--- src/rtl/flexka_operand_merging_gen.sv ---
// Word-serial Karatsuba operand merger: streams L and H from a dual-read RAM,
// computes H+L or H-L with carry/borrow chaining and writes the result back at dst.
module flexka_operand_merging_gen #(
  parameter int unsigned WSIZE  = 64,
  parameter int unsigned ADDR_W = 10,
  parameter int unsigned LEN_W  = 10,
  parameter int unsigned RD_LAT = 2
) (
  input  logic              clk,
  input  logic              rst,
  input  logic              start,
  input  logic              mode,
  input  logic [ADDR_W-1:0] base_l,
  input  logic [LEN_W-1:0]  len_l,
  input  logic [ADDR_W-1:0] base_h,
  input  logic [LEN_W-1:0]  len_h,
  input  logic [ADDR_W-1:0] dst,
  output logic              busy,
  output logic              done,
  output logic [LEN_W:0]    res_len,
  output logic              borrow,
  output logic              rd_valid,
  output logic [ADDR_W-1:0] raddr0,
  output logic [ADDR_W-1:0] raddr1,
  input  logic [WSIZE-1:0]  rdata0,
  input  logic [WSIZE-1:0]  rdata1,
  output logic              wren,
  output logic [ADDR_W-1:0] waddr,
  output logic [WSIZE-1:0]  wdata
);

  typedef enum logic [1:0] {S_IDLE, S_ISSUE, S_DRAIN, S_FINAL} state_t;

  state_t              r_state, w_state;
  logic                r_busy, w_busy;
  logic                r_done, w_done;
  logic [LEN_W:0]      r_res_len, w_res_len;
  logic                r_borrow, w_borrow;
  logic [ADDR_W-1:0]   r_raddr0, w_raddr0;
  logic [ADDR_W-1:0]   r_raddr1, w_raddr1;
  logic                r_wren, w_wren;
  logic [ADDR_W-1:0]   r_waddr, w_waddr;
  logic [WSIZE-1:0]    r_wdata, w_wdata;
  logic                r_wr_last, w_wr_last;
  logic                r_mode, w_mode;
  logic [LEN_W-1:0]    r_len_l, w_len_l;
  logic [LEN_W-1:0]    r_len_h, w_len_h;
  logic [LEN_W-1:0]    r_n, w_n;
  logic [LEN_W-1:0]    r_idx, w_idx;
  logic [ADDR_W-1:0]   r_wptr, w_wptr;
  logic                r_cy, w_cy;

  // Read-request delay line; index 0 is the issue stage, index RD_LAT lines up with returned data.
  logic [RD_LAT:0]     r_p_vld, r_p_zl, r_p_zh, r_p_last;
  logic                w_p0_vld, w_p0_zl, w_p0_zh, w_p0_last;

  logic [LEN_W-1:0]    w_n_in;
  logic [LEN_W-1:0]    w_idx_inc;
  logic [WSIZE-1:0]    w_l, w_h;
  logic [WSIZE:0]      w_sum, w_dif, w_res;

  assign w_n_in    = (len_l > len_h) ? len_l : len_h;
  assign w_idx_inc = r_idx + LEN_W'(1);

  // Operand words past the end of a shorter operand read as zero.
  assign w_l   = r_p_zl[RD_LAT] ? '0 : rdata0;
  assign w_h   = r_p_zh[RD_LAT] ? '0 : rdata1;
  assign w_sum = {1'b0, w_h} + {1'b0, w_l} + (WSIZE+1)'(r_cy);
  assign w_dif = {1'b0, w_h} - {1'b0, w_l} - (WSIZE+1)'(r_cy);
  assign w_res = r_mode ? w_dif : w_sum;

  always_comb begin
    w_state   = r_state;
    w_busy    = r_busy;
    w_done    = 1'b0;
    w_res_len = r_res_len;
    w_borrow  = r_borrow;
    w_raddr0  = r_raddr0;
    w_raddr1  = r_raddr1;
    w_wren    = 1'b0;
    w_waddr   = r_waddr;
    w_wdata   = r_wdata;
    w_wr_last = 1'b0;
    w_mode    = r_mode;
    w_len_l   = r_len_l;
    w_len_h   = r_len_h;
    w_n       = r_n;
    w_idx     = r_idx;
    w_wptr    = r_wptr;
    w_cy      = r_cy;
    w_p0_vld  = 1'b0;
    w_p0_zl   = 1'b0;
    w_p0_zh   = 1'b0;
    w_p0_last = 1'b0;

    if (r_p_vld[RD_LAT]) begin
      w_wren    = 1'b1;
      w_waddr   = r_wptr;
      w_wdata   = w_res[WSIZE-1:0];
      w_cy      = w_res[WSIZE];
      w_wptr    = r_wptr + ADDR_W'(1);
      w_wr_last = r_p_last[RD_LAT];
    end

    case (r_state)
      S_IDLE: begin
        if (start) begin
          w_mode  = mode;
          w_len_l = len_l;
          w_len_h = len_h;
          w_n     = w_n_in;
          w_wptr  = dst;
          w_cy    = 1'b0;
          w_idx   = '0;
          if (w_n_in != '0) begin
            w_state   = S_ISSUE;
            w_busy    = 1'b1;
            w_raddr0  = base_l;
            w_raddr1  = base_h;
            w_p0_vld  = 1'b1;
            w_p0_zl   = (len_l == '0);
            w_p0_zh   = (len_h == '0);
            w_p0_last = (w_n_in == LEN_W'(1));
          end else begin
            w_state   = S_FINAL;
            w_busy    = 1'b0;
            w_done    = 1'b1;
            w_res_len = '0;
            w_borrow  = 1'b0;
          end
        end
      end
      S_ISSUE: begin
        if (r_idx == r_n - LEN_W'(1)) begin
          w_state = S_DRAIN;
        end else begin
          w_idx     = w_idx_inc;
          w_raddr0  = r_raddr0 + ADDR_W'(1);
          w_raddr1  = r_raddr1 + ADDR_W'(1);
          w_p0_vld  = 1'b1;
          w_p0_zl   = (w_idx_inc >= r_len_l);
          w_p0_zh   = (w_idx_inc >= r_len_h);
          w_p0_last = (w_idx_inc == r_n - LEN_W'(1));
        end
      end
      S_DRAIN: begin
        // Last word is on the write port this cycle, so r_cy holds the final carry/borrow.
        if (r_wr_last) begin
          w_state  = S_FINAL;
          w_busy   = 1'b0;
          w_done   = 1'b1;
          w_borrow = r_mode & r_cy;
          if (!r_mode && r_cy) begin
            w_wren    = 1'b1;
            w_waddr   = r_wptr;
            w_wdata   = WSIZE'(1);
            w_res_len = {1'b0, r_n} + (LEN_W+1)'(1);
          end else begin
            w_res_len = {1'b0, r_n};
          end
        end
      end
      S_FINAL: begin
        w_state = S_IDLE;
      end
      default: begin
        w_state = S_IDLE;
      end
    endcase
  end

  always_ff @(posedge clk) begin
    if (rst) begin
      r_state   <= S_IDLE;
      r_busy    <= 1'b0;
      r_done    <= 1'b0;
      r_res_len <= '0;
      r_borrow  <= 1'b0;
      r_raddr0  <= '0;
      r_raddr1  <= '0;
      r_wren    <= 1'b0;
      r_waddr   <= '0;
      r_wdata   <= '0;
      r_wr_last <= 1'b0;
      r_mode    <= 1'b0;
      r_len_l   <= '0;
      r_len_h   <= '0;
      r_n       <= '0;
      r_idx     <= '0;
      r_wptr    <= '0;
      r_cy      <= 1'b0;
      r_p_vld   <= '0;
      r_p_zl    <= '0;
      r_p_zh    <= '0;
      r_p_last  <= '0;
    end else begin
      r_state   <= w_state;
      r_busy    <= w_busy;
      r_done    <= w_done;
      r_res_len <= w_res_len;
      r_borrow  <= w_borrow;
      r_raddr0  <= w_raddr0;
      r_raddr1  <= w_raddr1;
      r_wren    <= w_wren;
      r_waddr   <= w_waddr;
      r_wdata   <= w_wdata;
      r_wr_last <= w_wr_last;
      r_mode    <= w_mode;
      r_len_l   <= w_len_l;
      r_len_h   <= w_len_h;
      r_n       <= w_n;
      r_idx     <= w_idx;
      r_wptr    <= w_wptr;
      r_cy      <= w_cy;
      r_p_vld   <= {r_p_vld[RD_LAT-1:0],  w_p0_vld};
      r_p_zl    <= {r_p_zl[RD_LAT-1:0],   w_p0_zl};
      r_p_zh    <= {r_p_zh[RD_LAT-1:0],   w_p0_zh};
      r_p_last  <= {r_p_last[RD_LAT-1:0], w_p0_last};
    end
  end

  assign busy     = r_busy;
  assign done     = r_done;
  assign res_len  = r_res_len;
  assign borrow   = r_borrow;
  assign rd_valid = r_p_vld[0];
  assign raddr0   = r_raddr0;
  assign raddr1   = r_raddr1;
  assign wren     = r_wren;
  assign waddr    = r_waddr;
  assign wdata    = r_wdata;

endmodule

--- config.mk ---
export PLATFORM = asap7
export DESIGN_NAME = flexka_operand_merging_gen
export DESIGN_NICKNAME = d
export VERILOG_FILES = /design/src/rtl/flexka_operand_merging_gen.sv
export SDC_FILE = /design/constraint.sdc
export NUM_CORES = 1
export LEC_CHECK = 0
export ABC_AREA = 1
export BUFFER_PORTS_ARGS = -buffer_cell BUFx2_ASAP7_75t_R
export CAP_MARGIN = 0
export CORE_ASPECT_RATIO = 1.4
export CORE_MARGIN = 0.5
export CORE_UTILIZATION = 50
export CORNER = BC
export CTS_CLUSTER_SIZE = 24
export DETAILED_ROUTE_END_ITERATION = 8
export PLACE_DENSITY_LB_ADDON = 0.25
export SYNTH_ARGS = -nofsm -noshare
export SYNTH_HDL_FRONTEND = slang
export SYNTH_SLANG_ARGS = --single-unit
--- constraint.sdc ---
# times in ps, capacitances in fF
create_clock -name clk -period 530 [get_ports clk]
set_clock_uncertainty 20 [all_clocks]
set_input_delay 53 -clock clk [delete_from_list [all_inputs] [get_ports clk]]
set_output_delay 53 -clock clk [all_outputs]
set_load 0.5 [all_outputs]
--- asap7_excerpts/config.mk ---
# Some lines of asap7/config.mk
# A value set with ?= is a default, which the design's own settings replace.
export DONT_USE_CELLS          = *x1p*_ASAP7* *xp*_ASAP7*
export DONT_USE_CELLS          += SDF* ICG*
export IO_PLACER_H             ?= M4
export IO_PLACER_V             ?= M5
export PLACE_DENSITY ?= 0.60
export MIN_ROUTING_LAYER       ?= M2
export MIN_CLK_ROUTING_LAYER   ?= M4
export MAX_ROUTING_LAYER       ?= M7
--- asap7_excerpts/tech.lef ---
# Some lines of asap7/lef/asap7_tech_1x_201209.lef
LAYER M2
  TYPE ROUTING ;
  DIRECTION HORIZONTAL ;
  WIDTH 0.018 ;
  PITCH 0.045 0.036 ;
END M2
LAYER M3
  TYPE ROUTING ;
  DIRECTION VERTICAL ;
  PITCH 0.036 ;
  WIDTH 0.018 ;
END M3
LAYER M4
  TYPE ROUTING ;
  DIRECTION HORIZONTAL ;
  PITCH 0.048 ;
  WIDTH 0.024 ;
END M4
LAYER M5
  TYPE ROUTING ;
  DIRECTION VERTICAL ;
  PITCH 0.048 ;
  WIDTH 0.024 ;
END M5
LAYER M6
  TYPE ROUTING ;
  DIRECTION HORIZONTAL ;
  PITCH 0.064 ;
  WIDTH 0.032 ;
END M6
LAYER M7
  TYPE ROUTING ;
  DIRECTION VERTICAL ;
  PITCH 0.064 ;
  WIDTH 0.032 ;
  TYPE ROUTING ;
  DIRECTION VERTICAL ;
END M7
# Some lines of asap7/lef/asap7sc7p5t_28_R_1x_220121a.lef
SITE asap7sc7p5t
  CLASS CORE ;
  SIZE 0.054 BY 0.270 ;
END asap7sc7p5t
--- asap7_excerpts/setRC.tcl ---
# Some lines of asap7/setRC.tcl
# Resistance in kohm and capacitance in fF, per um of wire. Final timing uses extracted values instead.
set_layer_rc -layer M2 -resistance 4.62311E-02 -capacitance 1.84542E-01
set_layer_rc -layer M3 -resistance 3.63251E-02 -capacitance 1.53955E-01
set_layer_rc -layer M4 -resistance 2.03083E-02 -capacitance 1.89434E-01
set_layer_rc -layer M5 -resistance 1.93005E-02 -capacitance 1.71593E-01
set_layer_rc -layer M6 -resistance 1.18619E-02 -capacitance 1.76146E-01
set_layer_rc -layer M7 -resistance 1.25311E-02 -capacitance 1.47030E-01
set_wire_rc -signal -resistance 3.23151E-02 -capacitance 1.73323E-01
set_wire_rc -clock -resistance 5.13971E-02 -capacitance 1.44549E-01
--- asap7_excerpts/cells.lib ---
/* Parts of the Liberty data used for synthesis and timing (excerpt, values as in the source).
   Cells: for some kinds of gate, the type with the most instances after synthesis of the first run.
   Some cells of the worst setup path after layout of the first run are included. Delay tables are
   given for some arcs of that path. Where several tables fit an arc's edges, the slowest sets its
   delay; tables that set no delay on this path are left out. All files have the units and
   conditions of the first. Everything else is left out. */
/* asap7/lib/NLDM/asap7sc7p5t_AO_RVT_FF_nldm_211120.lib.gz */
library (asap7sc7p5t_AO_RVT_FF_nldm_211120) {
  delay_model : table_lookup;
  capacitive_load_unit (1,ff);
  leakage_power_unit : "1pW";
  time_unit : "1ps";
  voltage_unit : "1V";
  nom_temperature : 0;
  nom_voltage : 0.77;
  operating_conditions (PVT_0P77V_0C) {
    process : 1;
    temperature : 0;
    voltage : 0.77;
  }
  lu_table_template (delay_template_7x7_x1) {
    variable_1 : input_net_transition;
    variable_2 : total_output_net_capacitance;
  }
  cell (AOI21x1_ASAP7_75t_R) {
    area : 0.11664;
    leakage_power () {
      value : 80.7926;
    }
    pin (Y) {
      direction : output;
      function : "(!A1 * !B) + (!A2 * !B)";
      timing () {
        related_pin : "B";
        timing_sense : negative_unate;
        timing_type : combinational;
        when : "(A1 * !A2)";
        cell_rise (delay_template_7x7_x1) {
          index_1 ("5, 10, 20, 40, 80, 160, 320");
          index_2 ("0.36, 0.72, 1.44, 2.88, 5.76, 11.52, 23.04");
          values ( \
            "6.58224, 7.57425, 9.47029, 13.229, 20.5693, 35.1955, 64.3612", \
            "8.05003, 9.04459, 10.9626, 14.6989, 22.0752, 36.696, 65.8836", \
            "10.1169, 11.4443, 13.8547, 17.8818, 25.2913, 39.8242, 68.9943", \
            "12.9424, 14.6526, 17.8209, 23.0963, 31.6689, 46.3363, 75.462", \
            "16.785, 19.029, 23.0274, 29.9133, 41.2563, 59.0409, 88.1461", \
            "22.3696, 25.2988, 30.3598, 39.3327, 54.1722, 77.5126, 113.554", \
            "30.5717, 34.2711, 40.972, 52.4448, 71.599, 102.22, 149.492" \
          );
        }
      }
    }
    pin (A1) {
      direction : input;
      capacitance : 1.23979;
      rise_capacitance : 1.22328;
      fall_capacitance : 1.23979;
    }
    pin (A2) {
      direction : input;
      capacitance : 1.08977;
      rise_capacitance : 1.08884;
      fall_capacitance : 1.08977;
    }
    pin (B) {
      direction : input;
      capacitance : 1.24162;
      rise_capacitance : 1.24162;
      fall_capacitance : 1.23913;
    }
  }
}
/* asap7/lib/NLDM/asap7sc7p5t_INVBUF_RVT_FF_nldm_220122.lib.gz */
library (asap7sc7p5t_INVBUF_RVT_FF_nldm_211120) {
  lu_table_template (delay_template_7x7_x1) {
    variable_1 : input_net_transition;
    variable_2 : total_output_net_capacitance;
  }
  cell (INVx1_ASAP7_75t_R) {
    area : 0.04374;
    leakage_power () {
      value : 32.6162;
    }
    pin (Y) {
      direction : output;
      function : "!A";
    }
    pin (A) {
      direction : input;
      capacitance : 0.683716;
      rise_capacitance : 0.683678;
      fall_capacitance : 0.683716;
    }
  }
  cell (INVx2_ASAP7_75t_R) {
    area : 0.05832;
    pin (Y) {
      direction : output;
      function : "!A";
      timing () {
        related_pin : "A";
        timing_sense : negative_unate;
        timing_type : combinational;
        cell_fall (delay_template_7x7_x1) {
          index_1 ("5, 10, 20, 40, 80, 160, 320");
          index_2 ("1.44, 2.88, 5.76, 11.52, 23.04, 46.08, 92.16");
          values ( \
            "4.47426, 6.20442, 9.5891, 16.3103, 29.6125, 56.3383, 109.688", \
            "5.5889, 7.70026, 11.1566, 17.8942, 31.1912, 57.9566, 111.218", \
            "7.02784, 9.84565, 14.151, 21.0103, 34.3626, 60.9401, 114.352", \
            "8.81972, 12.6278, 18.3764, 26.9845, 40.8532, 67.3162, 120.692", \
            "10.8972, 15.9492, 23.5895, 35.3561, 52.8341, 80.2448, 133.61", \
            "13.0908, 19.7824, 30.0078, 45.5245, 69.041, 104.484, 160.105", \
            "14.6247, 23.7224, 37.5652, 58.4144, 90.0868, 136.842, 207.862" \
          );
        }
      }
    }
    pin (A) {
      direction : input;
      capacitance : 1.32045;
      rise_capacitance : 1.31949;
      fall_capacitance : 1.32045;
    }
  }
}
/* asap7/lib/NLDM/asap7sc7p5t_SIMPLE_RVT_FF_nldm_211120.lib.gz */
library (asap7sc7p5t_SIMPLE_RVT_FF_nldm_250407) {
  lu_table_template (delay_template_7x7) {
    variable_1 : input_net_transition;
    variable_2 : total_output_net_capacitance;
  }
  cell (AND2x2_ASAP7_75t_R) {
    area : 0.08748;
    cell_leakage_power : 91.3895;
    leakage_power () {
      value : 91.3895;
    }
    pin (Y) {
      direction : output;
      function : "(A * B)";
    }
    pin (A) {
      direction : input;
      capacitance : 0.565527;
      rise_capacitance : 0.565527;
      fall_capacitance : 0.554236;
    }
    pin (B) {
      direction : input;
      capacitance : 0.577011;
      rise_capacitance : 0.576139;
      fall_capacitance : 0.577011;
    }
  }
  cell (NAND2x1_ASAP7_75t_R) {
    area : 0.08748;
    cell_leakage_power : 73.0228;
    leakage_power () {
      value : 73.0228;
    }
    pin (Y) {
      direction : output;
      function : "(!A) + (!B)";
    }
    pin (A) {
      direction : input;
      capacitance : 1.07898;
      rise_capacitance : 1.07898;
      fall_capacitance : 1.04531;
    }
    pin (B) {
      direction : input;
      capacitance : 1.08055;
      rise_capacitance : 1.07894;
      fall_capacitance : 1.08055;
    }
  }
  cell (NOR2x1_ASAP7_75t_R) {
    area : 0.08748;
    cell_leakage_power : 45.8729;
    leakage_power () {
      value : 45.8729;
    }
    pin (Y) {
      direction : output;
      function : "(!A * !B)";
    }
    pin (A) {
      direction : input;
      capacitance : 1.08944;
      rise_capacitance : 1.05275;
      fall_capacitance : 1.08944;
    }
    pin (B) {
      direction : input;
      capacitance : 1.10419;
      rise_capacitance : 1.10419;
      fall_capacitance : 1.10223;
    }
  }
  cell (XOR2x2_ASAP7_75t_R) {
    area : 0.16038;
    pin (Y) {
      direction : output;
      function : "(A * !B) + (!A * B)";
      timing () {
        related_pin : "A";
        timing_sense : non_unate;
        timing_type : combinational;
        cell_rise (delay_template_7x7) {
          index_1 ("5, 10, 20, 40, 80, 160, 320");
          index_2 ("1.44, 2.88, 5.76, 11.52, 23.04, 46.08, 92.16");
          values ( \
            "23.4709, 26.0977, 30.5693, 38.6187, 54.0005, 84.4399, 145.205", \
            "24.9618, 27.5928, 32.0635, 40.1134, 55.4939, 85.9426, 146.701", \
            "27.5547, 30.1879, 34.6614, 42.7134, 58.1006, 88.5449, 149.304", \
            "31.3886, 34.001, 38.463, 46.5056, 61.9142, 92.3565, 153.093", \
            "37.0121, 39.6316, 44.0942, 52.1406, 67.5065, 97.9539, 158.701", \
            "45.4209, 48.0438, 52.5235, 60.5976, 75.9754, 106.402, 167.142", \
            "58.165, 60.816, 65.3113, 73.4073, 88.825, 119.302, 180.009" \
          );
        }
      }
    }
    pin (A) {
      direction : input;
      capacitance : 0.995826;
      rise_capacitance : 0.918719;
      fall_capacitance : 0.995826;
    }
    pin (B) {
      direction : input;
      capacitance : 1.08174;
      rise_capacitance : 1.08174;
      fall_capacitance : 1.0752;
    }
  }
}
The excerpt's cells in the synthesized netlist of the first run.
Cells by type: INVx1 (count 453, area 19.814 um2); NAND2x1 (count 413, area 36.129 um2); AOI21x1 (count 315, area 36.742 um2); NOR2x1 (count 307, area 26.856 um2); AND2x2 (count 257, area 22.482 um2); XOR2x2 (count 162, area 25.982 um2); INVx2 (count 26, area 1.516 um2); other types (38) (count 1392, area 188.038 um2); total (count 3325, area 357.560 um2).

Cell delays on the worst setup path of the routed design of the first run. With extracted wires. A load is pins plus wire; the timer also models wire resistance, so a delay can differ from the table's value at that load.

Path type: register to register. Launch clock arrival: 61.1 ps.

Arcs: DFFHQNx3 (arc CLK -> QN, transitions rise -> fall, wire delay to the input 0.0 ps, input transition 12.6 ps, load 32.96 fF, cell delay 82.0 ps); BUFx6f (arc A -> Y, transitions fall -> fall, wire delay to the input 5.9 ps, input transition 82.8 ps, load 28.94 fF, cell delay 31.4 ps); NAND2x1 (arc A -> Y, transitions fall -> rise, wire delay to the input 19.8 ps, input transition 68.7 ps, load 2.89 fF, cell delay 31.1 ps); XOR2x2 (arc A -> Y, transitions rise -> rise, wire delay to the input 0.3 ps, input transition 35.4 ps, load 3.91 fF, cell delay 34.5 ps); INVx2 (arc A -> Y, transitions rise -> fall, wire delay to the input 0.4 ps, input transition 16.9 ps, load 4.31 fF, cell delay 11.0 ps); NOR2x1 (arc B -> Y, transitions fall -> rise, wire delay to the input 0.3 ps, input transition 15.0 ps, load 3.64 fF, cell delay 16.6 ps); NOR2x1 (arc A -> Y, transitions rise -> fall, wire delay to the input 0.2 ps, input transition 25.9 ps, load 6.14 fF, cell delay 25.6 ps); INVx2 (arc A -> Y, transitions fall -> rise, wire delay to the input 1.9 ps, input transition 39.0 ps, load 2.84 fF, cell delay 14.6 ps); NOR2x1 (arc B -> Y, transitions rise -> fall, wire delay to the input 0.2 ps, input transition 17.9 ps, load 3.61 fF, cell delay 16.6 ps); NAND2x1 (arc A -> Y, transitions fall -> rise, wire delay to the input 0.4 ps, input transition 29.0 ps, load 2.65 fF, cell delay 20.7 ps); NOR2x1 (arc A -> Y, transitions rise -> fall, wire delay to the input 0.1 ps, input transition 24.8 ps, load 1.92 fF, cell delay 15.3 ps); AO21x1 (arc A2 -> Y, transitions fall -> fall, wire delay to the input 0.1 ps, input transition 17.4 ps, load 2.69 fF, cell delay 22.2 ps); AOI21x1 (arc B -> Y, transitions fall -> rise, wire delay to the input 0.2 ps, input transition 17.1 ps, load 1.30 fF, cell delay 12.5 ps); AOI21x1 (arc A2 -> Y, transitions rise -> fall, wire delay to the input 0.1 ps, input transition 15.1 ps, load 1.13 fF, cell delay 8.5 ps); AOI21x1 (arc A2 -> Y, transitions fall -> rise, wire delay to the input 0.1 ps, input transition 31.7 ps, load 1.46 fF, cell delay 14.6 ps); NAND2x1 (arc B -> Y, transitions rise -> fall, wire delay to the input 0.2 ps, input transition 29.7 ps, load 1.48 fF, cell delay 11.1 ps); AOI21x1 (arc A2 -> Y, transitions fall -> rise, wire delay to the input 0.2 ps, input transition 14.7 ps, load 0.79 fF, cell delay 9.8 ps).

Arrival: 469.8 ps. Required time: 553.8 ps. Slack: 84.0 ps.

==> metrics.txt, run 1 <==
# TYPE chip_impl_metric gauge
chip_impl_metric{name="antenna-diode-count",unit=""} 0
chip_impl_info{name="timing.critical_path.cells",value="BUFx6f -> NAND2x1 -> XOR2x2 -> INVx2 -> NOR2x1 -> NOR2x1 -> INVx2 -> NOR2x1 -> NAND2x1 -> NOR2x1 -> AO21x1 -> AOI21x1 -> AOI21x1 -> AOI21x1 -> NAND2x1 -> AOI21x1"} 1
chip_impl_metric{name="worstPathRequired",unit="ps"} 554
chip_impl_metric{name="pwr-share-clk",unit="%"} 23.0
chip_impl_metric{name="detail_route.first_pass.iterations",unit=""} 4
chip_impl_info{name="synthTopCellsByArea",value="DFFHQNx1, AOI21x1, NAND2x1"} 1
chip_impl_metric{name="place_area",unit="µm²"} 378
chip_impl_metric{name="max_cap_violations",unit=""} 0
chip_impl_metric{name="ff2ff_path_depth",unit=""} 16
chip_impl_info{name="yosysMostFrequentCell",value="INVx1"} 1
chip_impl_metric{name="power_report.internal_total",unit="mW"} 1.56
chip_impl_metric{name="synthesis.yosys.warnings",unit=""} 1
chip_impl_metric{name="cts_buffers",unit=""} 17
chip_impl_metric{name="area.growth.synth_to_final",unit="%"} 9.39
chip_impl_info{name="tritoncts",value="done"} 1
chip_impl_info{name="synth.largest_area_cell",value="DFFHQNx1"} 1
chip_impl_metric{name="setup_viol",unit=""} 0
chip_impl_metric{name="wl_m3",unit="µm"} 5130
chip_impl_metric{name="via_count",unit=""} 28200
chip_impl_metric{name="delay_of_the_slowest_critical_path_stage",unit="ps"} 82
chip_impl_metric{name="final_stage_net_count",unit=""} 3791
chip_impl_metric{name="max_slew.worst_pin.slew",unit="ps"} 220
chip_impl_metric{name="hold_path_depth",unit=""} 4
chip_impl_metric{name="asyncSetResetFlopFracSynth",unit="%"} 0
chip_impl_metric{name="cp_data_arrival_time",unit="ps"} 470
chip_impl_metric{name="synth.yosys.seq_area_share",unit="%"} 14.4
chip_impl_metric{name="detailedPlacementHpwl",unit="µm"} 7910
chip_impl_metric{name="first_pass_grt_wire_length",unit="µm"} 13800
chip_impl_metric{name="finalInstanceArea",unit="µm²"} 391
chip_impl_metric{name="ir_worst_vdd",unit="V"} 0.00301
chip_impl_metric{name="p_per_cell_area",unit="nW/µm²"} 6990
chip_impl_metric{name="synth_cells",unit=""} 3325
chip_impl_info{name="largest_delay_share_family_worst_path",value="simple AND/OR/NAND/NOR gates"} 1
chip_impl_metric{name="min_period_over_period",unit="%"} 84.2
chip_impl_metric{name="post_synth_and_or_nand_nor_area_fraction",unit="%"} 32.6
chip_impl_metric{name="layout.cells.non_filler",unit=""} 3854
chip_impl_metric{name="cp.buffers_inverters",unit=""} 3
chip_impl_info{name="grt_setup_unrepaired",value="no"} 1
chip_impl_metric{name="via_per_inst",unit=""} 7.31
chip_impl_info{name="run_status",value="finished, final reports clean"} 1
chip_impl_info{name="end_kind",value="register"} 1
chip_impl_metric{name="p_sw_share",unit="%"} 43.0
chip_impl_info{name="synth_comb_area_leader",value="compound AO/OA/AOI/OAI gates"} 1
chip_impl_metric{name="post_synthesis_compound_gate_area_fraction",unit="%"} 33.0
chip_impl_metric{name="cts_num_sinks",unit=""} 176
chip_impl_metric{name="total_of_cells_resized_after_clock_tree_synthesis",unit=""} 0
chip_impl_metric{name="number_of_hold_slack_violations_in_the_final_timing_report",unit=""} 0
chip_impl_metric{name="wl_per_cell",unit="µm"} 2.41
chip_impl_metric{name="initialDrtViolationCount",unit=""} 354
chip_impl_metric{name="max_clock_freq",unit="MHz"} 2240
chip_impl_metric{name="m2Wirelength",unit="µm"} 3170
chip_impl_info{name="synth-main-ff-cell",value="DFFHQNx1"} 1
chip_impl_metric{name="ys_ff_latch",unit=""} 176
chip_impl_metric{name="final.setup.tns",unit="ps"} 0
chip_impl_metric{name="synth_top_area_share",unit="%"} 14.4
chip_impl_metric{name="p_leak",unit="nW"} 255
chip_impl_metric{name="detail_route.drc_violations",unit=""} 0
chip_impl_metric{name="number_of_distinct_library_cells_after_synthesis",unit=""} 45
chip_impl_metric{name="initial_utilization",unit="%"} 50.3
chip_impl_info{name="criticalPathCategory",value="reg -> reg"} 1
chip_impl_metric{name="cp_num_cells",unit=""} 16
chip_impl_metric{name="max-slew-margin-rel",unit="%"} 31.3
chip_impl_metric{name="worst_skew_pair.late_latency",unit="ps"} 65
chip_impl_metric{name="cts-root-to-sink-buffers",unit=""} 2
chip_impl_metric{name="synth_xor_xnor_area_share",unit="%"} 10.7
chip_impl_metric{name="power_frac_comb",unit="%"} 55.7
chip_impl_info{name="synth.cells.most_frequent",value="INVx1, NAND2x1, AOI21x1"} 1
chip_impl_metric{name="dieWidth",unit="µm"} 23.6
chip_impl_metric{name="fin_total_pwr",unit="mW"} 2.73
chip_impl_metric{name="place.gp.congestion",unit=""} 0.629
chip_impl_metric{name="worst-path-max-fanout",unit=""} 26
chip_impl_metric{name="drt_wl_total",unit="µm"} 9280
chip_impl_metric{name="floorplan_core_area",unit="µm²"} 711
chip_impl_metric{name="h-tree-depth",unit=""} 4
chip_impl_metric{name="synth-adder-area-share",unit="%"} 0.518
chip_impl_metric{name="syn_avg_cell_area",unit="µm²"} 0.108
chip_impl_metric{name="die_area",unit="µm²"} 770
chip_impl_metric{name="synth_area",unit="µm²"} 358
chip_impl_metric{name="synthesized_nets",unit=""} 3509
chip_impl_metric{name="dr_wl_m4",unit="µm"} 788
chip_impl_metric{name="place.detailed.instances",unit=""} 3773
chip_impl_info{name="root_buffer",value="BUFx8"} 1
chip_impl_metric{name="timing.final.crit_period",unit="ps"} 446
chip_impl_info{name="highest-signal-layer",value="M7"} 1
chip_impl_metric{name="path_clk_slew",unit="ps"} 13
chip_impl_metric{name="final-max-slew-violation-count",unit=""} 0
chip_impl_metric{name="globalRouteOverflowTotal",unit=""} 0
chip_impl_metric{name="io_pins",unit=""} 292
chip_impl_metric{name="whs",unit="ps"} 2.42
chip_impl_metric{name="switching_pwr",unit="mW"} 1.18
chip_impl_info{name="crit_slowest_cell",value="DFFHQNx3"} 1
chip_impl_metric{name="die-height",unit="µm"} 32.6
chip_impl_metric{name="antenna_violating_nets_post_route",unit=""} 0
chip_impl_info{name="startpoint_type",value="register"} 1
chip_impl_metric{name="grt_pass1_vias",unit=""} 25700
chip_impl_metric{name="drive_gt1_share",unit="%"} 33.7
chip_impl_metric{name="grt_max_degree",unit=""} 76
chip_impl_metric{name="port-buffer-count",unit=""} 291
chip_impl_metric{name="rows",unit=""} 117
chip_impl_info{name="hp-class",value="in -> reg"} 1
chip_impl_metric{name="fillers",unit=""} 4225
chip_impl_metric{name="pwr-share-seq",unit="%"} 21.3
chip_impl_metric{name="gr-usage-all-layers",unit="%"} 14.4
[kinds of logic (layout without fill, tap and decap cells)]
logic type,count (synthesis),in the layout
and+or+nand+nor,1227,1227
AOI/OAI and AO/OA,1091,1091
buffers and inverters,581,876
adders and majority gates,13,13
xor gates and xnor gates,237,237
DFF,176,176
[sequential cells by signal, summed over array words and instances, names as in the netlist, 2 cells and up]
signal	count
raddr1	10
waddr	10
r_len_l	10
r_p_zh	3
r_p_last	3
r_idx	10
r_n	10
r_state	2
res_len	11
r_p_zl	3
r_wptr	10
wdata	64
raddr0	10
r_len_h	10
r_p_vld	3
[worst paths after layout]
kind	startpoint	slack, ps	end
setup / recovery	r_p_zh[2]	84	wdata[55]
setup reg to reg	r_p_zh[2]	84	wdata[55]
hold reg to reg	r_p_last[0]	9	r_p_last[1]
hold / removal	len_l[4]	2	r_len_l[4]
[power groups by stage]
stage | registers, mW | clock network [mW] | logic (mW)
after CTS | 0.583 | 0.632 | 1.51
after global placement | 0.598 | 0 | 1.50
after floorplan | 0.592 | 0 | 1.31
after global routing | 0.584 | 0.648 | 1.58
final | 0.583 | 0.629 | 1.52
after detailed placement | 0.598 | 0 | 1.50
[metal layers]
metal  up-vias  global-route usage [%]
M7           -                       0
M6           2                       0
M5           4                    2.28
M4         194                    2.75
M3        1366                    33.8
M2       15300                    29.9
M1       11300                       -
[area by class of cell]
class | instances | area [µm²] | share of cell area [%]
multi-input cells | 2568 | 275 | 70.2
clock buffers | 20 | 6.30 | 1.61
inverters | 479 | 21.3 | 5.46
well taps | 234 | 6.82 | 1.74
repair buffers | 365 | 27.6 | 7.05
clock inverters | 12 | 3.12 | 0.798
flip-flops and latches | 176 | 51.4 | 13.1
[metrics by stage]
stage | setup WS [ps] | utilization [%]
final | 84.0 | 55.0
after floorplan | 136 | -
after global routing | 68.1 | 55.0
after CTS | 84.8 | 54.9
after global placement | 95.2 | 53.2
after detailed placement | 94.2 | 53.2
[worst register-to-register path: stages (launching register included)]
cell and delay (ps):
DFFHQNx3 82, BUFx6f 37, NAND2x1 51, XOR2x2 35, INVx2 11, NOR2x1 17, NOR2x1 26, INVx2 16
NOR2x1 17, NAND2x1 21, NOR2x1 15, AO21x1 22, AOI21x1 13, AOI21x1 9, AOI21x1 15, NAND2x1 11
AOI21x1 10
[cells in the final DEF, fill, tap and decap left out, drive strengths merged, types with 18 or more instances in the layout]
cell,count
DFFHQN,176
OAI21,228
INV,483
XNOR2,66
NOR2,333
NAND2,468
XOR2,171
OR2,18
AOI21,315
AND2,259
OA211,20
AO21,305
BUF,385
AND3,76
OA21,171
NAND3,47
[repair_timing]
| action | CTS | global route |
|---|---|---|
| setup buffers | 0 | 0 |
| endpoints found under the hold margin | 40 | 8 |
| hold buffers | 41 | 8 |
(Power assumes the default switching activity.)
==> run 2, diff against run 1 <==
Clock period 530 ps to 410 ps, I/O delays scaled along.
==> run 2 against run 1 <==
Effect of this change:
- flip-flop and latch count unchanged
- core utilization increased by 2.4 points
- hold slack got worse by 0.14 ps
- combinational power increased by 36%
- critical path depth increased by 4
- register-to-register slack got worse by 78 ps
- fmax increased by 10%
- critical endpoint is now wdata[62]
- clock power increased by 29%
==> metrics.txt, run 2 (synthesized netlist as in run 1, its figures left out) <==
# TYPE chip_impl_metric gauge
chip_impl_metric{name="use_m2",unit="%"} 31.0
chip_impl_info{name="regToRegEndpoint",value="wdata[62]"} 1
chip_impl_metric{name="detail_route.drc_violations",unit=""} 0
chip_impl_metric{name="grt_pass1_vias",unit=""} 26300
chip_impl_metric{name="cts_buffers",unit=""} 17
chip_impl_metric{name="p_leak",unit="nW"} 273
chip_impl_info{name="commonest_cells_after_routing_fill_and_taps_aside",value="INVx1, BUFx2, NAND2x1, AOI21x1, AO21x1"} 1
chip_impl_metric{name="multi_input_area",unit="µm²"} 278
chip_impl_metric{name="final_stage_net_count",unit=""} 3940
chip_impl_metric{name="drive_gt1_share",unit="%"} 37.8
chip_impl_metric{name="layout.cells.non_filler",unit=""} 4003
chip_impl_info{name="leading_cell_type_in_the_layout_fill_and_taps_excluded",value="INVx1"} 1
chip_impl_metric{name="number_of_hold_slack_violations_in_the_final_timing_report",unit=""} 0
chip_impl_metric{name="cts-root-to-sink-buffers",unit=""} 2
chip_impl_metric{name="postLayoutCoreUtil",unit="%"} 57.4
chip_impl_info{name="end_kind",value="register"} 1
chip_impl_metric{name="globalRouteOverflowTotal",unit=""} 0
chip_impl_metric{name="final.setup.worst_slack",unit="ps"} 6.09
chip_impl_info{name="root_buffer",value="BUFx8"} 1
chip_impl_metric{name="final.setup.tns",unit="ps"} 0
chip_impl_metric{name="via_count",unit=""} 29100
chip_impl_metric{name="place_worst_setup_slack",unit="ps"} -4.89
chip_impl_metric{name="fillers",unit=""} 4236
chip_impl_metric{name="sequential_cell_area",unit="µm²"} 51.4
chip_impl_info{name="tritoncts",value="done"} 1
chip_impl_metric{name="worst-path-max-fanout",unit=""} 10
chip_impl_metric{name="antenna-diode-count",unit=""} 0
chip_impl_info{name="regToRegStartpoint",value="r_p_zh[2]"} 1
chip_impl_metric{name="min_period_over_period",unit="%"} 98.5
chip_impl_metric{name="place.gp.congestion",unit=""} 0.638
chip_impl_info{name="startpoint_type",value="register"} 1
chip_impl_metric{name="first_pass_grt_wire_length",unit="µm"} 14000
chip_impl_metric{name="detailedPlacementHpwl",unit="µm"} 8030
chip_impl_metric{name="area.growth.synth_to_final",unit="%"} 14.1
chip_impl_metric{name="max-slew-margin-rel",unit="%"} 29.6
chip_impl_metric{name="grt_max_degree",unit=""} 76
chip_impl_metric{name="max_cap_violations",unit=""} 0
chip_impl_info{name="run_status",value="finished, final reports clean"} 1
chip_impl_metric{name="worst_skew_pair.late_latency",unit="ps"} 65
chip_impl_metric{name="timing.final.crit_period",unit="ps"} 404
chip_impl_metric{name="dieWidth",unit="µm"} 23.6
chip_impl_metric{name="die_area",unit="µm²"} 770
chip_impl_metric{name="final-max-slew-violation-count",unit=""} 0
chip_impl_metric{name="setup_viol",unit=""} 0
chip_impl_metric{name="port-buffer-count",unit=""} 291
chip_impl_info{name="min_delay_worst_endpoint",value="r_len_l[9]"} 1
chip_impl_metric{name="via_per_inst",unit=""} 7.26
chip_impl_metric{name="h-tree-depth",unit=""} 4
chip_impl_metric{name="path_clk_slew",unit="ps"} 15
chip_impl_info{name="criticalPathCategory",value="reg -> reg"} 1
chip_impl_metric{name="wl_per_cell",unit="µm"} 2.39
chip_impl_metric{name="use_m4",unit="%"} 2.35
chip_impl_metric{name="ir_worst_vdd",unit="V"} 0.00562
chip_impl_info{name="worstHoldStart",value="len_l[9]"} 1
chip_impl_metric{name="place.detailed.instances",unit=""} 3809
chip_impl_metric{name="drt_wl_total",unit="µm"} 9560
chip_impl_metric{name="initial_utilization",unit="%"} 50.3
chip_impl_metric{name="die-height",unit="µm"} 32.6
chip_impl_metric{name="worstPathRequired",unit="ps"} 437
chip_impl_metric{name="cp_data_arrival_time",unit="ps"} 431
chip_impl_metric{name="p_per_cell_area",unit="nW/µm²"} 8890
chip_impl_metric{name="max_slew.worst_pin.slew",unit="ps"} 225
chip_impl_metric{name="detail_route.first_pass.iterations",unit=""} 4
chip_impl_metric{name="rows",unit=""} 117
chip_impl_info{name="hp-class",value="in -> reg"} 1
chip_impl_info{name="gr-max-usage-layer",value="M3"} 1
chip_impl_metric{name="grt_m3_use",unit="%"} 33.2
chip_impl_metric{name="max_clock_freq",unit="MHz"} 2480
chip_impl_metric{name="io_pins",unit=""} 292
chip_impl_metric{name="floorplan_core_area",unit="µm²"} 711
chip_impl_metric{name="antenna_violating_nets_post_route",unit=""} 0
chip_impl_metric{name="initialDrtViolationCount",unit=""} 436
chip_impl_metric{name="largest_register_ff_count",unit=""} 64
chip_impl_info{name="grt_setup_unrepaired",value="yes"} 1
chip_impl_metric{name="ff2ff_path_depth",unit=""} 20
chip_impl_metric{name="gr-usage-all-layers",unit="%"} 14.5
chip_impl_metric{name="hold_path_depth",unit=""} 4
chip_impl_metric{name="timing.reg2reg.setup_slack",unit="ps"} 6
chip_impl_metric{name="cts_num_sinks",unit=""} 176
[run 2: changes by cell type in the layout (fill, tap and decap cells not counted), sizes merged]
cell	change
INV	+1
BUF	+148
[run 2: how the worst max path moves through the flow]
stage	from	to	slack [ps]
finish	r_p_zh[2]	wdata[62]	6
global route	r_p_zh[2]	wdata[55]	-1
CTS	r_p_zh[2]	wdata[58]	-5
detailed placement	r_p_zh[2]	wdata[53]	-5
global placement	r_p_zh[2]	wdata[53]	-2
floorplan	r_p_zl[2]	wdata[51]	16
[run 2: through the flow]
| step | total power, mW | cell area (µm²) | hold slack, ps |
|---|---|---|---|
| after detailed placement | 2.74 | 382 | 13.2 |
| after CTS | 3.55 | 398 | 0.191 |
| after global placement | 2.73 | 382 | 13.4 |
| final | 3.63 | 408 | 2.28 |
| after floorplan | 2.45 | 358 | 12.8 |
| after global routing | 3.72 | 408 | 0.133 |
[run 2: timing repair]
item | CTS | global route
gates resized for setup | 3 | 65
setup endpoints to repair | 12 | 32
gates cloned | 0 | 2
hold endpoints to repair | 81 | 2
pin swaps | 0 | 65
setup buffers | 0 | 63
hold buffers | 95 | 2
[run 2: where the power goes]
| part | switching (mW) | leakage [nW] | internal (mW) |
|---|---|---|---|
| registers | 0.0317 | 28.9 | 0.718 |
| logic | 1.18 | 236 | 0.885 |
| clock network | 0.340 | 7.59 | 0.470 |
[run 2: routing by layer]
metal	routed length (µm)	part of all wire [%]
M2	3210	34
M3	5170	54
M4	883	9.2
M5	287	3.0
M6	0	0
M7	3	0.031
[run 2: cell type report]
cell class	count	share of cell area, %
inverter	479	5.26
clock buffer	19	1.52
sequential	176	12.6
clock inverter	13	0.786
tap	234	1.67
multi-input combinational	2568	68.0
timing repair buffer	514	10.2
[run 2: critical path: stages, from the launching register on]
cell and delay (ps):
DFFHQNx3 52, BUFx6f 18, BUFx3 15, BUFx8 25, NAND2x2 14, XOR2x2 27
XNOR2x2 24, INVx1 13, AND2x2 19, INVx1 12, NOR2x1 17, AND2x2 21
INVx1 7, NOR2x1 12, INVx2 11, AOI21x1 11, OAI21x1 16, NAND3x1 10
AOI21x1 12, NAND2x1 10, AOI21x1 9
==> run 3, diff against run 2 <==
Settings changed: ABC_AREA 1 to default, CORE_ASPECT_RATIO 1.4 to 1.75.
Clock period 410 ps to 340 ps, I/O delays scaled along.
==> run 3 against run 2 <==
Effect of this change:
- the run now ends with negative setup slack unresolved
- sequential power is 17% higher
- count of clock-buffer cells in the layout is 1 higher
- hold slack better by 2.0 ps
- register-to-register slack worse by 74 ps
- largest power group unchanged
- clock power is 9.0% higher
- global-route usage is 3.4 points higher
- critical path depth is 4 lower
- critical endpoint unchanged
- flip-flop and latch count stayed put
- critical path type unchanged
- die area is 5.6% higher
==> metrics.txt, run 3 <==
# TYPE chip_impl_metric gauge
chip_impl_metric{name="max_slew.worst_pin.slew",unit="ps"} 175
chip_impl_info{name="run_status",value="complete, but fails checks"} 1
chip_impl_info{name="timing.critical_path.cells",value="BUFx6f -> BUFx6f -> NAND2x2 -> BUFx3 -> OR3x1 -> OA21x2 -> AND2x4 -> OA21x2 -> AND3x4 -> AOI211x1 -> BUFx6f -> OA211x2 -> OR3x2 -> AO221x1 -> XOR2x1 -> AO221x1"} 1
chip_impl_metric{name="synth_area",unit="µm²"} 378
chip_impl_metric{name="via_count",unit=""} 37500
chip_impl_metric{name="gr-usage-all-layers",unit="%"} 17.9
chip_impl_metric{name="final-max-slew-violation-count",unit=""} 0
chip_impl_metric{name="delay_of_the_slowest_critical_path_stage",unit="ps"} 56
chip_impl_info{name="root_buffer",value="BUFx8"} 1
chip_impl_metric{name="synth-adder-area-share",unit="%"} 1.22
chip_impl_metric{name="die_area",unit="µm²"} 814
chip_impl_info{name="synth_comb_area_leader",value="compound AO/OA/AOI/OAI gates"} 1
chip_impl_metric{name="setup_viol",unit=""} 76
chip_impl_metric{name="cts_buffers",unit=""} 17
chip_impl_metric{name="timing.final.crit_period",unit="ps"} 408
chip_impl_metric{name="pwr-share-clk",unit="%"} 21.3
chip_impl_metric{name="min_period_over_period",unit="%"} 120
chip_impl_metric{name="synthesis.yosys.warnings",unit=""} 1
chip_impl_metric{name="synthesized_nets",unit=""} 3613
chip_impl_metric{name="ys_ff_latch",unit=""} 176
chip_impl_metric{name="grt_max_degree",unit=""} 65
chip_impl_metric{name="hold_path_depth",unit=""} 4
chip_impl_metric{name="path_clk_slew",unit="ps"} 11
chip_impl_metric{name="ff2ff_path_depth",unit=""} 16
chip_impl_metric{name="first_pass_grt_wire_length",unit="µm"} 18300
chip_impl_metric{name="fin_total_pwr",unit="mW"} 4.13
chip_impl_metric{name="cp_data_arrival_time",unit="ps"} 445
chip_impl_metric{name="via_per_inst",unit=""} 7.89
chip_impl_metric{name="wl_per_cell",unit="µm"} 2.61
chip_impl_info{name="synth-main-ff-cell",value="DFFHQNx1"} 1
chip_impl_metric{name="switching_pwr",unit="mW"} 1.49
chip_impl_metric{name="whs",unit="ps"} 4.29
chip_impl_metric{name="asyncSetResetFlopFracSynth",unit="%"} 0
chip_impl_metric{name="area.growth.synth_to_final",unit="%"} 29.5
chip_impl_info{name="end_kind",value="register"} 1
chip_impl_metric{name="timing.reg2reg.setup_slack",unit="ps"} -68
chip_impl_metric{name="rows",unit=""} 134
chip_impl_metric{name="multi_input_area",unit="µm²"} 299
chip_impl_metric{name="antenna_violating_nets_post_route",unit=""} 0
chip_impl_metric{name="final_stage_net_count",unit=""} 4659
chip_impl_metric{name="pwr-share-seq",unit="%"} 21.3
chip_impl_metric{name="antenna-diode-count",unit=""} 0
chip_impl_metric{name="io_pins",unit=""} 292
chip_impl_metric{name="die-height",unit="µm"} 37.4
chip_impl_info{name="grt_setup_unrepaired",value="yes"} 1
chip_impl_info{name="leading_cell_type_in_the_layout_fill_and_taps_excluded",value="BUFx3"} 1
chip_impl_metric{name="initialDrtViolationCount",unit=""} 853
chip_impl_metric{name="detail_route.drc_violations",unit=""} 0
chip_impl_metric{name="synth_top_area_share",unit="%"} 13.6
chip_impl_metric{name="p_per_cell_area",unit="nW/µm²"} 8450
chip_impl_metric{name="drt_wl_total",unit="µm"} 12400
chip_impl_info{name="commonest_cells_after_routing_fill_and_taps_aside",value="BUFx3, BUFx2, AO21x1, AND2x2, INVx1"} 1
chip_impl_info{name="criticalPathCategory",value="reg -> reg"} 1
chip_impl_metric{name="globalRouteOverflowTotal",unit=""} 0
chip_impl_metric{name="detail_route.first_pass.iterations",unit=""} 4
chip_impl_metric{name="p_sw_share",unit="%"} 35.9
chip_impl_info{name="startpoint_type",value="register"} 1
chip_impl_info{name="regToRegStartpoint",value="r_p_zh[2]"} 1
chip_impl_metric{name="synth_xor_xnor_area_share",unit="%"} 10.5
chip_impl_metric{name="sequential_cell_area",unit="µm²"} 51.4
chip_impl_info{name="regToRegEndpoint",value="wdata[62]"} 1
chip_impl_metric{name="max_cap_violations",unit=""} 0
chip_impl_metric{name="final.setup.tns",unit="ps"} -2901
chip_impl_metric{name="max-slew-margin-rel",unit="%"} 45.2
chip_impl_info{name="synthTopCellsByArea",value="DFFHQNx1, AO21x1, AND2x2"} 1
chip_impl_metric{name="power_frac_comb",unit="%"} 57.4
chip_impl_metric{name="grt_pass1_vias",unit=""} 34800
chip_impl_metric{name="worst-path-max-fanout",unit=""} 12
chip_impl_metric{name="dieWidth",unit="µm"} 21.8
chip_impl_metric{name="port-buffer-count",unit=""} 291
chip_impl_info{name="synth.cells.most_frequent",value="AO21x1, AND2x2, INVx1"} 1
chip_impl_info{name="violations_in_the_final_reports",value="negative setup slack"} 1
chip_impl_metric{name="post_synth_and_or_nand_nor_area_fraction",unit="%"} 32.6
chip_impl_metric{name="cts_num_sinks",unit=""} 176
chip_impl_metric{name="cts-root-to-sink-buffers",unit=""} 2
chip_impl_metric{name="number_of_distinct_library_cells_after_synthesis",unit=""} 52
chip_impl_metric{name="syn_avg_cell_area",unit="µm²"} 0.110
chip_impl_metric{name="floorplan_core_area",unit="µm²"} 750
chip_impl_metric{name="place.gp.congestion",unit=""} 0.648
chip_impl_metric{name="worstPathRequired",unit="ps"} 377
chip_impl_info{name="hp-class",value="in -> reg"} 1
chip_impl_metric{name="synth_cells",unit=""} 3429
chip_impl_metric{name="detailedPlacementHpwl",unit="µm"} 10200
chip_impl_metric{name="largest_register_ff_count",unit=""} 64
chip_impl_metric{name="final.setup.worst_slack",unit="ps"} -68.0
chip_impl_metric{name="synth.yosys.seq_area_share",unit="%"} 13.6
chip_impl_metric{name="number_of_hold_slack_violations_in_the_final_timing_report",unit=""} 0
chip_impl_info{name="crit_slowest_cell",value="DFFHQNx3"} 1
chip_impl_metric{name="initial_utilization",unit="%"} 50.3
chip_impl_metric{name="worst_skew_pair.late_latency",unit="ps"} 67
chip_impl_info{name="synth.largest_area_cell",value="DFFHQNx1"} 1
chip_impl_metric{name="h-tree-depth",unit=""} 4
chip_impl_info{name="min_delay_worst_endpoint",value="r_mode"} 1
chip_impl_info{name="worstHoldStart",value="mode"} 1
chip_impl_metric{name="ir_worst_vdd",unit="V"} 0.00861
chip_impl_info{name="yosysMostFrequentCell",value="AO21x1"} 1
chip_impl_metric{name="power_report.internal_total",unit="mW"} 2.65
chip_impl_info{name="crit_path_top_cell_by_count",value="BUFx6f"} 1
chip_impl_metric{name="p_leak",unit="nW"} 361
chip_impl_metric{name="drive_gt1_share",unit="%"} 56.1
chip_impl_metric{name="fillers",unit=""} 4292
chip_impl_metric{name="max_clock_freq",unit="MHz"} 2450
chip_impl_metric{name="post_synthesis_compound_gate_area_fraction",unit="%"} 34.0
chip_impl_info{name="tritoncts",value="done"} 1
-- run 3: how the worst max path moves through the flow --
stage	startpoint	end	slack, ps	cells past startpoint
floorplan	r_p_zl[2]	wdata[61]	-105	19
global placement	r_p_zl[2]	wdata[61]	-67	16
detailed placement	r_p_zl[2]	wdata[56]	-69	14
CTS	r_p_zl[2]	wdata[60]	-58	15
global route	r_p_zl[2]	wdata[60]	-70	14
finish	r_p_zh[2]	wdata[62]	-68	16
-- run 3: cells by family after synthesis --
group	count (synthesis)
compound gates	1127
flops	176
buf+inv	510
fa+ha+maj	34
simple gates	1334
xor+xnor	248
-- run 3: timing repair --
action                     in CTS  in global routing
setup endpoints to repair      75                 77
hold buffers                  124                  2
pin swaps                      79                 20
gates cloned                    5                  2
hold endpoints to repair       64                  2
gates resized for setup        89                 35
setup buffers                  24                 20
-- run 3: routing by layer --
| layer | track usage, % | wire, µm |
|---|---|---|
| M2 | 31.2 | 3420 |
| M3 | 43.2 | 6950 |
| M4 | 3.13 | 1190 |
| M5 | 7.82 | 810 |
| M6 | 0.0233 | 2 |
| M7 | 0.532 | 44 |
-- run 3: layout make-up --
class,count,share of cell area [%]
sequential,176,10.5
clock buffer,20,1.14
tap,268,1.60
multi-input combinational,2743,61.1
inverter,282,2.54
timing repair buffer,1255,22.7
clock inverter,12,0.376
-- run 3: power by group through the flow --
| stage | logic [mW] | clock network [mW] | registers (mW) |
|---|---|---|---|
| after CTS | 2.33 | 0.884 | 0.880 |
| after floorplan | 1.61 | 0 | 0.896 |
| after detailed placement | 2.26 | 0 | 0.903 |
| final | 2.37 | 0.882 | 0.880 |
| after global routing | 2.43 | 0.911 | 0.882 |
| after global placement | 2.25 | 0 | 0.903 |
-- run 3: critical path: cells and delay by family (launching register included) --
family	cells	cell delay [ps]
XOR/XNOR	1	19
buffers and inverters	4	75
flip-flops	1	56
AND/OR/NAND/NOR	5	89
AO/OA/AOI/OAI	6	128
-- run 3: stage by stage --
stage	setup slack [ps]	std cells	utilization, %	area, µm²
2_1_floorplan	-105	3429	-	379
3_3_place_gp	-67.4	4549	61.6	462
3_5_place_dp	-69.2	4549	61.6	462
4_1_cts	-58.1	4734	64.7	486
5_1_grt	-69.7	4756	65.2	489
6_report	-68.0	4756	65.2	489
